## src/rtl/cam_pkg.sv

```systemverilog
// Shared types and constants for the OV7670 capture path.
// CAPTURE_DECIM_EN selects a VGA sensor decimated 2:1 in each axis.
package cam_pkg;

   localparam int IMG_WIDTH_DEF  = 320;
   localparam int IMG_HEIGHT_DEF = 240;
   localparam int ADDR_W_DEF     = 17;
   localparam int FRAME_PIXELS   = IMG_WIDTH_DEF * IMG_HEIGHT_DEF;

   // RGB565 field positions within a 16-bit pixel
   localparam int RGB_R_HI = 15;
   localparam int RGB_R_LO = 11;
   localparam int RGB_G_HI = 10;
   localparam int RGB_G_LO = 5;
   localparam int RGB_B_HI = 4;
   localparam int RGB_B_LO = 0;

`ifdef CAPTURE_DECIM_EN
   localparam int DECIM_SHIFT = 1;
`else
   localparam int DECIM_SHIFT = 0;
`endif

   typedef enum logic [1:0] {
      SYNC   = 2'd0,
      BLANK  = 2'd1,
      ACTIVE = 2'd2
   } cap_state_t;

endpackage

```

## src/rtl/ov7670_capture_if.sv

```systemverilog
// Camera byte bus in, raster write stream out. The capture block is the slave
// of the camera bus; the environment (sensor model + sink) is the master.
interface ov7670_capture_if #(
   parameter int ADDR_W = 17
) ();

   logic              vsync;
   logic              href;
   logic [7:0]        data;
   logic              we;
   logic [ADDR_W-1:0] wAddr;
   logic [15:0]       wData;
   logic              frame_done;
   logic              frame_err;

   modport master (
      output vsync, href, data,
      input  we, wAddr, wData, frame_done, frame_err
   );

   modport slave (
      input  vsync, href, data,
      output we, wAddr, wData, frame_done, frame_err
   );

endinterface

```

## src/rtl/cam_edge_det.sv

```systemverilog
// One-flop edge detector: rise/fall pulses are combinational against the
// previous-cycle sample, so they line up with the cycle the new level arrives.
module cam_edge_det (
   input  logic clk,
   input  logic reset,
   input  logic i_sig,
   output logic o_rise,
   output logic o_fall
);

   logic r_sig_d;

   // NOTE: non-blocking so the flop captures the pre-edge value of i_sig.
   always_ff @(posedge clk or negedge reset) begin
      if (!reset) r_sig_d <= 1'b0;
      else        r_sig_d <= i_sig;
   end

   assign o_rise = i_sig & ~r_sig_d;
   assign o_fall = ~i_sig & r_sig_d;

endmodule

```

## src/rtl/ov7670_capture.sv

```systemverilog
// OV7670 byte-serial RGB565 capture into a raster write stream (we/wAddr/wData).
// CAPTURE_DECIM_EN: VGA source, only even-row/even-col pixels are written.
module ov7670_capture
   import cam_pkg::*;
#(
   parameter int IMG_WIDTH  = IMG_WIDTH_DEF,
   parameter int IMG_HEIGHT = IMG_HEIGHT_DEF,
   parameter int ADDR_W     = ADDR_W_DEF
) (
   input  logic              clk,
   input  logic              reset,
   ov7670_capture_if.slave   cam
);

   localparam int DEC       = DECIM_SHIFT;
   localparam int SRC_W     = IMG_WIDTH  << DEC;
   localparam int SRC_H     = IMG_HEIGHT << DEC;
   localparam int COL_W     = $clog2(SRC_W);
   localparam int ROW_W     = $clog2(SRC_H + 1);
   localparam int CNT_W     = ADDR_W + 1;
   localparam int FRAME_PIX = IMG_WIDTH * IMG_HEIGHT;

   localparam logic [COL_W-1:0] COL_LAST = COL_W'(SRC_W - 1);
   localparam logic [ROW_W-1:0] ROW_END  = ROW_W'(SRC_H);
   localparam logic [CNT_W-1:0] ADDR_END = CNT_W'(FRAME_PIX);

   cap_state_t        r_state;
   cap_state_t        w_state_nxt;
   logic              r_phase;
   logic [7:0]        r_hi;
   logic [COL_W-1:0]  r_col;
   logic [ROW_W-1:0]  r_row;
   logic [CNT_W-1:0]  r_addr;
   logic              r_we;
   logic [ADDR_W-1:0] r_waddr;
   logic [15:0]       r_wdata;
   logic              r_frame_done;
   logic              r_frame_err;

   logic              w_vs_rise;
   logic              w_vs_fall;
   logic              w_href_rise;
   logic              w_href_fall;
   logic              w_keep;
   logic              w_overflow;
   logic [ROW_W-1:0]  w_next_row;
   logic [CNT_W-1:0]  w_realign_addr;

   cam_edge_det u_vsync_edge (
      .clk    (clk),
      .reset  (reset),
      .i_sig  (cam.vsync),
      .o_rise (w_vs_rise),
      .o_fall (w_vs_fall)
   );

   cam_edge_det u_href_edge (
      .clk    (clk),
      .reset  (reset),
      .i_sig  (cam.href),
      .o_rise (w_href_rise),
      .o_fall (w_href_fall)
   );

`ifdef CAPTURE_DECIM_EN
   assign w_keep = ~r_col[0] & ~r_row[0];
`else
   assign w_keep = 1'b1;
`endif

   assign w_overflow = (r_row == ROW_END);

   // Realigned start address of the next line that will actually be written
   always_comb begin
      w_next_row = r_row + 1'b1;
      if (w_next_row >= ROW_END) w_realign_addr = ADDR_END;
      else w_realign_addr = CNT_W'((int'(w_next_row) + DEC) >> DEC) * CNT_W'(IMG_WIDTH);
   end

   always_ff @(posedge clk or negedge reset) begin
      if (!reset) r_state <= SYNC;
      else        r_state <= w_state_nxt;
   end

   // NOTE: next state defaults to the current one first, so no path infers a latch.
   always_comb begin
      w_state_nxt = r_state;
      case (r_state)
         SYNC:    if (w_vs_rise) w_state_nxt = BLANK;
         BLANK:   if (w_vs_fall) w_state_nxt = ACTIVE;
         ACTIVE:  if (w_vs_rise) w_state_nxt = BLANK;
         default: w_state_nxt = SYNC;
      endcase
   end

   always_ff @(posedge clk or negedge reset) begin
      if (!reset) begin
         r_phase      <= 1'b0;
         r_hi         <= '0;
         r_col        <= '0;
         r_row        <= '0;
         r_addr       <= '0;
         r_we         <= 1'b0;
         r_waddr      <= '0;
         r_wdata      <= '0;
         r_frame_done <= 1'b0;
         r_frame_err  <= 1'b0;
      end else begin
         r_we         <= 1'b0;
         r_frame_done <= 1'b0;
         case (r_state)
            BLANK: begin
               r_phase <= 1'b0;
               r_col   <= '0;
               r_row   <= '0;
               r_addr  <= '0;
               // error flag stays readable through blanking, cleared as capture starts
               if (w_vs_fall) r_frame_err <= 1'b0;
            end
            ACTIVE: begin
               if (w_vs_rise) begin
                  r_frame_done <= 1'b1;
                  if (!w_overflow) r_frame_err <= 1'b1;
               end else if (cam.href) begin
                  r_phase <= ~r_phase;
                  if (!r_phase) begin
                     r_hi <= cam.data;
                  end else if (w_overflow) begin
                     r_frame_err <= 1'b1;
                  end else begin
                     if (w_keep) begin
                        r_we    <= 1'b1;
                        r_waddr <= r_addr[ADDR_W-1:0];
                        r_wdata <= {r_hi, cam.data};
                        r_addr  <= r_addr + 1'b1;
                     end
                     if (r_col == COL_LAST) begin
                        r_col <= '0;
                        r_row <= w_next_row;
                     end else begin
                        r_col <= r_col + 1'b1;
                     end
                  end
               end else if (w_href_fall) begin
                  r_phase <= 1'b0;
                  if (r_phase) r_frame_err <= 1'b1;
                  if (r_col != '0) begin
                     r_frame_err <= 1'b1;
                     r_col       <= '0;
                     r_row       <= w_next_row;
                     r_addr      <= w_realign_addr;
                  end
               end
            end
            default: ;
         endcase
      end
   end

   assign cam.we         = r_we;
   assign cam.wAddr      = r_waddr;
   assign cam.wData      = r_wdata;
   assign cam.frame_done = r_frame_done;
   assign cam.frame_err  = r_frame_err;

   // href rise carries no action: the byte phase is already zero after every line end
   logic w_unused;
   assign w_unused = w_href_rise;

endmodule

```

## src/flat_wrapper.sv

```systemverilog
// flat-port wrapper written by rule: the top's interface ports become plain ports
module ov7670_capture_flat import cam_pkg::*;
#(
   parameter int IMG_WIDTH  = IMG_WIDTH_DEF,
   parameter int IMG_HEIGHT = IMG_HEIGHT_DEF,
   parameter int ADDR_W     = ADDR_W_DEF
)
  (clk, reset, cam_vsync, cam_href, cam_data, cam_we, cam_wAddr, cam_wData, cam_frame_done, cam_frame_err);
  ov7670_capture_if #(.ADDR_W(ADDR_W)) cam_i ();
  input  logic clk;
  input  logic reset;
  input wire logic [$bits(cam_i.vsync)-1:0] cam_vsync;
  input wire logic [$bits(cam_i.href)-1:0] cam_href;
  input wire logic [$bits(cam_i.data)-1:0] cam_data;
  output wire logic [$bits(cam_i.we)-1:0] cam_we;
  output wire logic [$bits(cam_i.wAddr)-1:0] cam_wAddr;
  output wire logic [$bits(cam_i.wData)-1:0] cam_wData;
  output wire logic [$bits(cam_i.frame_done)-1:0] cam_frame_done;
  output wire logic [$bits(cam_i.frame_err)-1:0] cam_frame_err;
  assign cam_i.vsync = cam_vsync;
  assign cam_i.href = cam_href;
  assign cam_i.data = cam_data;
  assign cam_we = cam_i.we;
  assign cam_wAddr = cam_i.wAddr;
  assign cam_wData = cam_i.wData;
  assign cam_frame_done = cam_i.frame_done;
  assign cam_frame_err = cam_i.frame_err;
  ov7670_capture #(.IMG_WIDTH(IMG_WIDTH), .IMG_HEIGHT(IMG_HEIGHT), .ADDR_W(ADDR_W)) u_core (.clk(clk), .reset(reset), .cam(cam_i));
endmodule
```

## config.mk

```make
export PLATFORM = ihp-sg13g2
export DESIGN_NAME = ov7670_capture_flat
export DESIGN_NICKNAME = d
export VERILOG_FILES = /design/src/rtl/cam_pkg.sv /design/src/rtl/ov7670_capture_if.sv /design/src/rtl/cam_edge_det.sv /design/src/rtl/ov7670_capture.sv /design/src/flat_wrapper.sv
export SDC_FILE = /design/constraint.sdc
export NUM_CORES = 1
export LEC_CHECK = 0
export BUFFER_PORTS_ARGS = -buffer_cell sg13g2_buf_4
export CORE_ASPECT_RATIO = 0.8
export CORE_UTILIZATION = 40
export CTS_CLUSTER_DIAMETER = 30
export DETAILED_ROUTE_END_ITERATION = 10
export GPL_ROUTABILITY_DRIVEN = 1
export MAX_ROUTING_LAYER = Metal4
export PLACE_DENSITY_LB_ADDON = 0.12
export SLEW_MARGIN = 10
export SYNTH_ARGS = -nofsm -noshare
export SYNTH_HDL_FRONTEND = slang
export SYNTH_SLANG_ARGS = --single-unit
```

## constraint.sdc

```tcl
create_clock -name clk -period 1.5 [get_ports clk]
set_input_delay 0.45 -clock clk [delete_from_list [all_inputs] [get_ports clk]]
set_output_delay 0.45 -clock clk [all_outputs]
set_load 0.005 [all_outputs]
```

# After elaboration in Yosys (flattened, before gate mapping)
# Cells that the tools add are included.
word_totals:
  latch_bits: 0
  out_inout_bits: 36
  ramBits: 0
  inputBits: 12
  word_cells: 103
  n_memories: 0
  rom_bits: 0
  register_bits: 84
op_classes:
  multipliers: 1
  mux: 48
  n_lt_le_gt_ge: 1
  n_reduce_logical: 11
  eq_ne: 17
  div: 0
  n_bitwise: 9
  shift: 0
  n_addsub: 3
op_table:
  columns: ["operator", "count"]
  rows:
  - ["$mux W18", 6]
  - ["$mux W9", 7]
  - ["$mux W8", 7]
  - ["$pmux W18 S2", 1]
  - ["$mux W1", 19]
  - ["$add A18 B1 Y18 const B", 1]
  - ["$pmux W9 S2", 1]
  - ["$mux W17", 1]
  - ["$pmux W8 S2", 1]
  - ["$reduce_and A7 Y1", 2]
  - ["$mul A8 B3 Y11 const B", 1]
  - ["$add A9 B1 Y9 const B", 1]
  - ["$eq A9 B9 Y1 const B", 1]
  - ["$ne A3 B2 Y1 const B", 3]
  - ["$ne A3 B3 Y1 const B", 3]
  - ["$reduce_bool A9 Y1", 1]
  - ["$add A8 B1 Y8 const B", 1]
  - ["$eq A8 B8 Y1 const B", 1]
  - ["$ge A8 B8 Y1 const B", 1]
  - ["$ne A4 B3 Y1 const B", 2]
  - ["$not A1 Y1", 6]
  - ["$reduce_and A6 Y1", 1]
  - ["$reduce_and A5 Y1", 1]
  - ["$mux W2", 2]
  - ["15 further kinds", 19]

# Logic depth before layout (Yosys ltp)
# Gate-level depths: netlist of the first run.
depth:
  depth_word: 8
  mapped_depth: 11
  mapped_depth_nobuf: 7

# Cells and area by module
# From an unflattened synthesis of the first run, not the netlist that was laid out.
unflattened:
  cells_unflattened: 462
  hier_area_um2: 8180.8
by_module_without_submodules:
  columns: ["mod", "cells_per_inst", "area_each_um2", "instances"]
  rows:
  - ["ov7670_capture", 456, 8046.6, 1]
  - ["cam_edge_det", 3, 67.1, 2]

# Least setup slack after synthesis of the first run
# No wires, ideal clock.
synth_timing:
  kind: "in2reg"
  from: "input port cam_vsync"
  to: "register u_core.r_addr[16]"
  setup_time_ps: 123
  path_buffers: 2
  arrival_ps: 1320
  path_slack_ps: 57
  required_ps: 1377
  path_stages: 8
  path_cell_list: "nand2b_1 buf_1 nand3_1 a22oi_1 nand2_2 buf_8 a221oi_1 nand2b_1"
synth_between:
  elab_chain_len: 3
synth_lines:
  columns: ["item", "line_no", "text"]
  rows:
  - ["start, declared", "flat_wrapper.sv:12", "input wire logic [$bits(cam_i.vsync)-1:0] cam_vsync;"]
  - ["$and A1 B1 Y1", "cam_edge_det.sv:19", "assign o_rise = i_sig & ~r_sig_d;"]
  - ["$ne A2 B2 Y1 (no source line)", null, null]
  - ["$reduce_and A6 Y1 (no source line)", null, null]
  - ["end signal, assigned", "ov7670_capture.sv:135", "r_addr <= r_addr + 1'b1;"]
  - ["end signal, assigned", "ov7670_capture.sv:151", "r_addr <= w_realign_addr;"]
  - ["end, declared", "ov7670_capture.sv:33", "logic [CNT_W-1:0] r_addr;"]
# Every way passes these cells.
# A chain may end at the register's enable or synchronous reset.

# Worst setup path in the final report of the first run
layout_timing:
  from: "register u_core.r_col[1]"
  to: "register u_core.r_row[2]"
layout_between:
  elab_chain_len: 3
  word_cells_on_any_way: 5
  cone_classes: "eq/ne: 3; reduce/logical: 2"
layout_lines:
  columns: ["item", "line_no", "text"]
  rows:
  - ["start, declared", "ov7670_capture.sv:31", "logic [COL_W-1:0] r_col;"]
  - ["start signal, assigned", "ov7670_capture.sv:141", "r_col <= r_col + 1'b1;"]
  - ["$eq A9 B9 Y1 / $reduce_bool A9 Y1 (equally long branches)", "ov7670_capture.sv:137, ov7670_capture.sv:147", null]
  - ["$ne A3 B2 Y1 (no source line)", null, null]
  - ["$reduce_and A7 Y1 (no source line) *", null, null]
  - ["end signal, assigned", "ov7670_capture.sv:139", "r_row <= w_next_row;"]
  - ["end signal, assigned", "ov7670_capture.sv:150", "r_row <= w_next_row;"]
  - ["end, declared", "ov7670_capture.sv:32", "logic [ROW_W-1:0] r_row;"]
# Mark *: on every way between the ends. The rest lies on a longest branch, timed or not.

==> results of run 1 <==
==> final cells by class <==
type                       instances  area [µm²]
fill                            1139        9860
sequential                        83        4070
multi-input combinational        327        3520
timing repair buffer             140        1500
clock buffer                      17         749
inverter                          18         102
clock inverter                    13        70.8
==> cell usage in the layout, fill, tap and decap left out <==
master    instances
a21o_1           14
a21oi_1          19
a21oi_2           2
a221oi_1          7
a22oi_1           6
and2_1           11
and3_1            9
and3_2            1
and4_1            6
buf_1            70
buf_16           16
buf_2            14
buf_4            50
buf_8             7
dfrbpq_1         81
dfrbpq_2          2
inv_1            29
inv_2             2
mux2_1           41
nand2_1          33
nand2_2           2
nand2b_1         10
nand2b_2          1
nand3_1          23
nand3b_1          3
nand4_1          12
nor2_1           27
nor2_2            1
nor2b_1           5
nor2b_2           1
nor3_1           12
nor3_2            1
nor4_1            5
o21ai_1          63
or2_1             3
xnor2_1           8
xor2_1            1
==> synth_stat cells <==
cell type	n
nor4_1	5
inv_1	17
a21o_1	14
and2_1	11
nand3_1	23
o21ai_1	63
buf_4	6
buf_1	21
a22oi_1	6
a21oi_2	2
dfrbpq_1	83
nand2_1	33
a21oi_1	19
nand3b_1	3
nor2_2	1
nor2_1	27
and3_2	1
and4_1	6
nand2b_1	11
mux2_1	41
nand4_1	12
a221oi_1	7
nor3_2	1
nor2b_1	5
inv_2	1
nand2_2	2
or2_1	3
and3_1	9
buf_2	9
xnor2_1	8
nor2b_2	1
buf_8	7
nor3_1	12
xor2_1	1
==> registers in the layout (all words and copies together) (netlist names), 2 cells and up <==
register / cells
u_core.cam.wData: 16
u_core.r_state: 2
u_core.r_hi: 8
u_core.r_col: 9
u_core.r_addr: 17
u_core.r_row: 8
u_core.cam.wAddr: 17
==> where the power goes <==
part / switching (mW) / internal [mW]
Combinational: 0.371 / 0.465
Sequential: 0.135 / 3.41
Clock: 0.726 / 1.62
==> cell families after synthesis <==
| group | after synthesis | share of synthesized area (%) |
|---|---|---|
| buf+inv | 61 | 7.17 |
| compound gates | 111 | 13.7 |
| xor+xnor | 9 | 1.60 |
| simple gates | 166 | 18.7 |
| mux | 41 | 9.11 |
| flops | 83 | 49.8 |
==> worst max-delay path: stages (launching register included) <==
cell	delay (ns)
dfrbpq_1	0.23
and3_2	0.18
and4_1	0.20
a21oi_2	0.10
nor3_2	0.20
buf_2	0.14
nand2_1	0.06
mux2_1	0.14
==> per-stage QoR <==
step | util [%] | area [µm²]
after floorplan | - | 8170
after global placement | 45.9 | 9130
after detailed placement | 45.9 | 9130
after CTS | 50.1 | 9950
after global routing | 50.4 | 10000
final | 50.4 | 10000
==> routing by layer <==
layer / vias to the layer above / wire [µm] / track usage [%]
Metal3: 64 / 7610 / 12.1
Metal4: 0 / 277 / 0
Metal1: 1968 / - / -
Metal2: 1697 / 7690 / 15.9
Metal5: - / 0 / -
==> timing repair <==
action / in CTS / in global routing
endpoints found under the hold margin: 0 / 0
hold buffers: 0 / 0
resized for setup: 0 / 7
setup endpoints to repair: 0 / 54
setup buffers: 0 / 5
==> worst max path at each step <==
| stage | startpoint | to | slack [ns] | cells after the start |
|---|---|---|---|---|
| floorplan | cam_vsync | u_core.r_addr[16] | 0.06 | 8 |
| global placement | cam_vsync | u_core.r_addr[16] | -0.02 | 8 |
| detailed placement | cam_href | u_core.r_addr[16] | -0.03 | 8 |
| CTS | u_core.r_row[2] | u_core.r_row[2] | 0.03 | 8 |
| global route | u_core.r_row[4] | u_core.r_addr[11] | 0.002 | 8 |
| finish | u_core.r_col[1] | u_core.r_row[2] | 0.12 | 7 |
==> impl_metrics.ini, run 1 <==
[sta]
finalSetupViolations = 0
finalHoldViolCount = 0
fmax_mhz = 726
setup_slack_ns = 0.122
skew_ns = 0.0186
slew_headroom_pct = 90.0
worst_pin_slew_ns = 0.251
hold_ws_ns = 0.245
rsz0062_at_grt = false
final_max_slew_viol_count = 0
finalCritPeriodShare_pct = 91.9
totalNegativeSetupSlack_ns = 0
fanout_violations = 1
fin_crit_ns = 1.38

[grt]
grt_antenna_before_repair = 0
grt_pass1_wl_um = 25400
grt_use_total_pct = 9.60
overflow = 0
grt_max_degree = 17
grt_pass1_vias = 3964

[placed_design]
dp_hpwl_um = 12200
dpl.cell_count = 563
place_worst_setup_slack_ns = -0.0326
gp_congestion = 0.589
port_buffers = 47

[die]
die-width_um = 195
ioPinCount = 48
n_tap_cell = 0
start_util_pct = 41.1
dieArea_um2 = 31700
die_height_um = 163
rows = 33
coreArea_um2 = 19900

[status]
status = complete, but fails checks
violations = fanout limit

[critical_path]
arrival_ns = 1.55
crit_fanout = 6
r2r_start = u_core.r_col[1]
ff2ff_path_depth = 7
required_ns = 1.67
r2r-end = u_core.r_row[2]
path_class = flip-flop to flip-flop
r2r_setup_slack_ns = 0.12
end_kind = flip-flop
crit_path_start_kind = flip-flop

[flow_run]
cap_violations = 0

[cts]
clk_pin_slew_ns = 0.03
clock_path_buffers = 2
cts.sinks = 83
root_buffer = buf_8
clk_latency_ns = 0.30
cts_inserted_buffers = 17
cts_htree_levels = 4
cts_tree = done

[cells_and_area]
nNetsFinal = 599
area_growth_pct = 22.6
stdcell_count = 598
drive_gt1_share_pct = 16.7
antenna_cells = 0

[min_path]
hold_depth = 1
min_to = u_core.u_vsync_edge.r_sig_d
hold_path_class = primary input to flip-flop
hp-start = cam_vsync

[drt]
drt_iter0_markers = 153
route.detailed.drc = 0
vias = 3729
drt-total-wl_um = 15600
vias_per_cell = 6.24
wl_per_cell_um = 26.1
drtAntennaViolNets = 0
firstDrtPassIters = 5

[power]
ir_drop_mv = 14.7
power_mw = 6.73
p_leak_nw = 684
powerDensity_nw_per_um2 = 672

[logic_synthesis]
ys_seq_elements = 83
synth_top_area_share_pct = 49.8
ys_types = 34
syn-num-nets = 483
synth_area_um2 = 8170
ys_seq_area_share_pct = 49.8
yosysWarnings = 1
syn_avg_cell_area_um2 = 17.3
syn_inst = 471
synthTopCellsByArea = dfrbpq_1, mux2_1, o21ai_1
synth_top_area_cell = dfrbpq_1
Note: power is estimated with default switching activity, not from simulation.
==> inputs of run 2 (changes only) <==
Settings changed: SYNTH_HIERARCHICAL set to 1.
==> impl_metrics.ini, run 2 <==
[status]
status = complete, but fails checks
violations = fanout limit

[cells_and_area]
drive_gt1_share_pct = 18.0
utilization_pct = 50.9
area_growth_pct = 23.7
stdcell_count = 594
antenna_cells = 0
layout_commonest_cell = dfrbpq_1
nNetsFinal = 595
final_cell_mix = dfrbpq_1, buf_1, o21ai_1

[die]
die_height_um = 163
die-width_um = 195
dieArea_um2 = 31700
start_util_pct = 41.1
n_tap_cell = 0
rows = 33
coreArea_um2 = 19900
ioPinCount = 48

[sta]
worst_pin_slew_ns = 0.252
fanout_violations = 1
slew_headroom_pct = 89.9
finalCritPeriodShare_pct = 92.7
rsz0062_at_grt = true
fin_crit_ns = 1.39
finalSetupViolations = 0
finalHoldViolCount = 0
fmax_mhz = 719
skew_ns = 0.0246
hold_ws_ns = 0.286
final_max_slew_viol_count = 0

[logic_synthesis]
yosysWarnings = 6
syn_inst = 461
syn-num-nets = 473
synth_area_um2 = 8170
syn_avg_cell_area_um2 = 17.7

[placed_design]
dp_hpwl_um = 11600
gp_congestion = 0.577
dpl.cell_count = 561
port_buffers = 47

[cts]
cts_inserted_buffers = 17
cts.sinks = 83
clock_path_buffers = 2
clk_pin_slew_ns = 0.03
cts_htree_levels = 4
root_buffer = buf_8
clk_latency_ns = 0.31
cts_tree = done

[critical_path]
cp_common_cell = buf_1
required_ns = 1.66
worstPathCellList = buf_4 > buf_1 > nand3b_1 > buf_4 > buf_1 > buf_1 > nor3_1 > a22oi_1 > o21ai_1
end_kind = flip-flop
arrival_ns = 1.55
crit_slowest_cell = nand3b_1
path_class = primary input to flip-flop
crit_fanout = 7
crit_path_start_kind = primary input
cp_slowest_stage_delay_ns = 0.17

[grt]
grt_max_degree = 17
grt_use_total_pct = 9.23
grt_pass1_wl_um = 24500
grt_pass1_vias = 3933
overflow = 0
grt_antenna_before_repair = 0

[power]
power_switching_mw = 1.41
p_leak_nw = 684
power.share.clock_pct = 32.8
seqPwrFrac_pct = 50.7
sw_frac_of_total_pct = 19.7
p_int_mw = 5.75
ir_drop_mv = 12.0
powerDensity_nw_per_um2 = 707
power_mw = 7.15
combPwrFrac_pct = 16.5

[flow_run]
cap_violations = 0

[min_path]
hold_path_class = flip-flop to flip-flop

[drt]
firstDrtPassIters = 4
wl_per_cell_um = 25.4
drt_iter0_markers = 162
drtAntennaViolNets = 0
drt-total-wl_um = 15100
vias = 3655
route.detailed.drc = 0
vias_per_cell = 6.15
-- run 2: power by group through the flow --
stage	registers [mW]	logic (mW)	clock network, mW
floorplan	3.63	0.660	0
global placement	3.66	1.15	0
detailed placement	3.66	1.15	0
CTS	3.63	1.16	2.40
global route	3.66	1.30	2.50
finish	3.62	1.18	2.35
-- run 2: per-layer routing --
layer / share of wire (%) / wire, µm / up-vias / global-route usage, %
Metal1: - / - / 1938 / -
Metal2: 50 / 7540 / 1676 / 15.0
Metal3: 49 / 7400 / 41 / 11.8
Metal4: 1.1 / 165 / 0 / 0.0574
Metal5: 0 / 0 / - / -
-- run 2: final timing paths --
check / startpoint / end / slack (ns) / depth (start not counted)
max: cam_href / u_core/r_addr[7] / 0.11 / 9
min: u_core/cam.wAddr[6] / u_core/cam.wAddr[6] / 0.29 / 2
max reg2reg: u_core/u_href_edge/r_sig_d / u_core/r_col[2] / 0.14 / 9
min reg2reg: u_core/cam.wAddr[6] / u_core/cam.wAddr[6] / 0.29 / 2
max in group asynchronous: reset / u_core/r_col[7] / 0.73 / 3
min in group asynchronous: reset / u_core/u_href_edge/r_sig_d / 0.38 / 1
-- run 2: worst max-delay path, delay by kind of cell --
| kind | cells | cell delay, ns |
|---|---|---|
| buffers and inverters | 5 | 0.55 |
| AND/OR/NAND/NOR | 2 | 0.33 |
| AO/OA/AOI/OAI | 2 | 0.21 |
-- run 2: final cells by class --
class / count / area (µm²)
fill: 1118 / 9770
clock inverter: 13 / 70.8
clock buffer: 17 / 749
multi-input combinational: 320 / 3500
inverter: 16 / 92.5
timing repair buffer: 145 / 1630
sequential: 83 / 4070
-- run 2: timing repair --
item                                    in CTS  in global routing
endpoints found under the setup margin       0                 12
setup buffers                                0                  3
resized for setup                            0                 15
hold buffers                                 0                  0
-- run 2: metrics by stage --
step / TNS (ns) / area [µm²] / setup slack, ns
finish: 0 / 10100 / 0.110
global route: -0.0205 / 10100 / -0.0164
CTS: 0 / 10000 / 0.131
detailed placement: -5.69 / 9210 / -0.168
global placement: -4.39 / 9210 / -0.131
floorplan: -0.0461 / 8170 / -0.00730
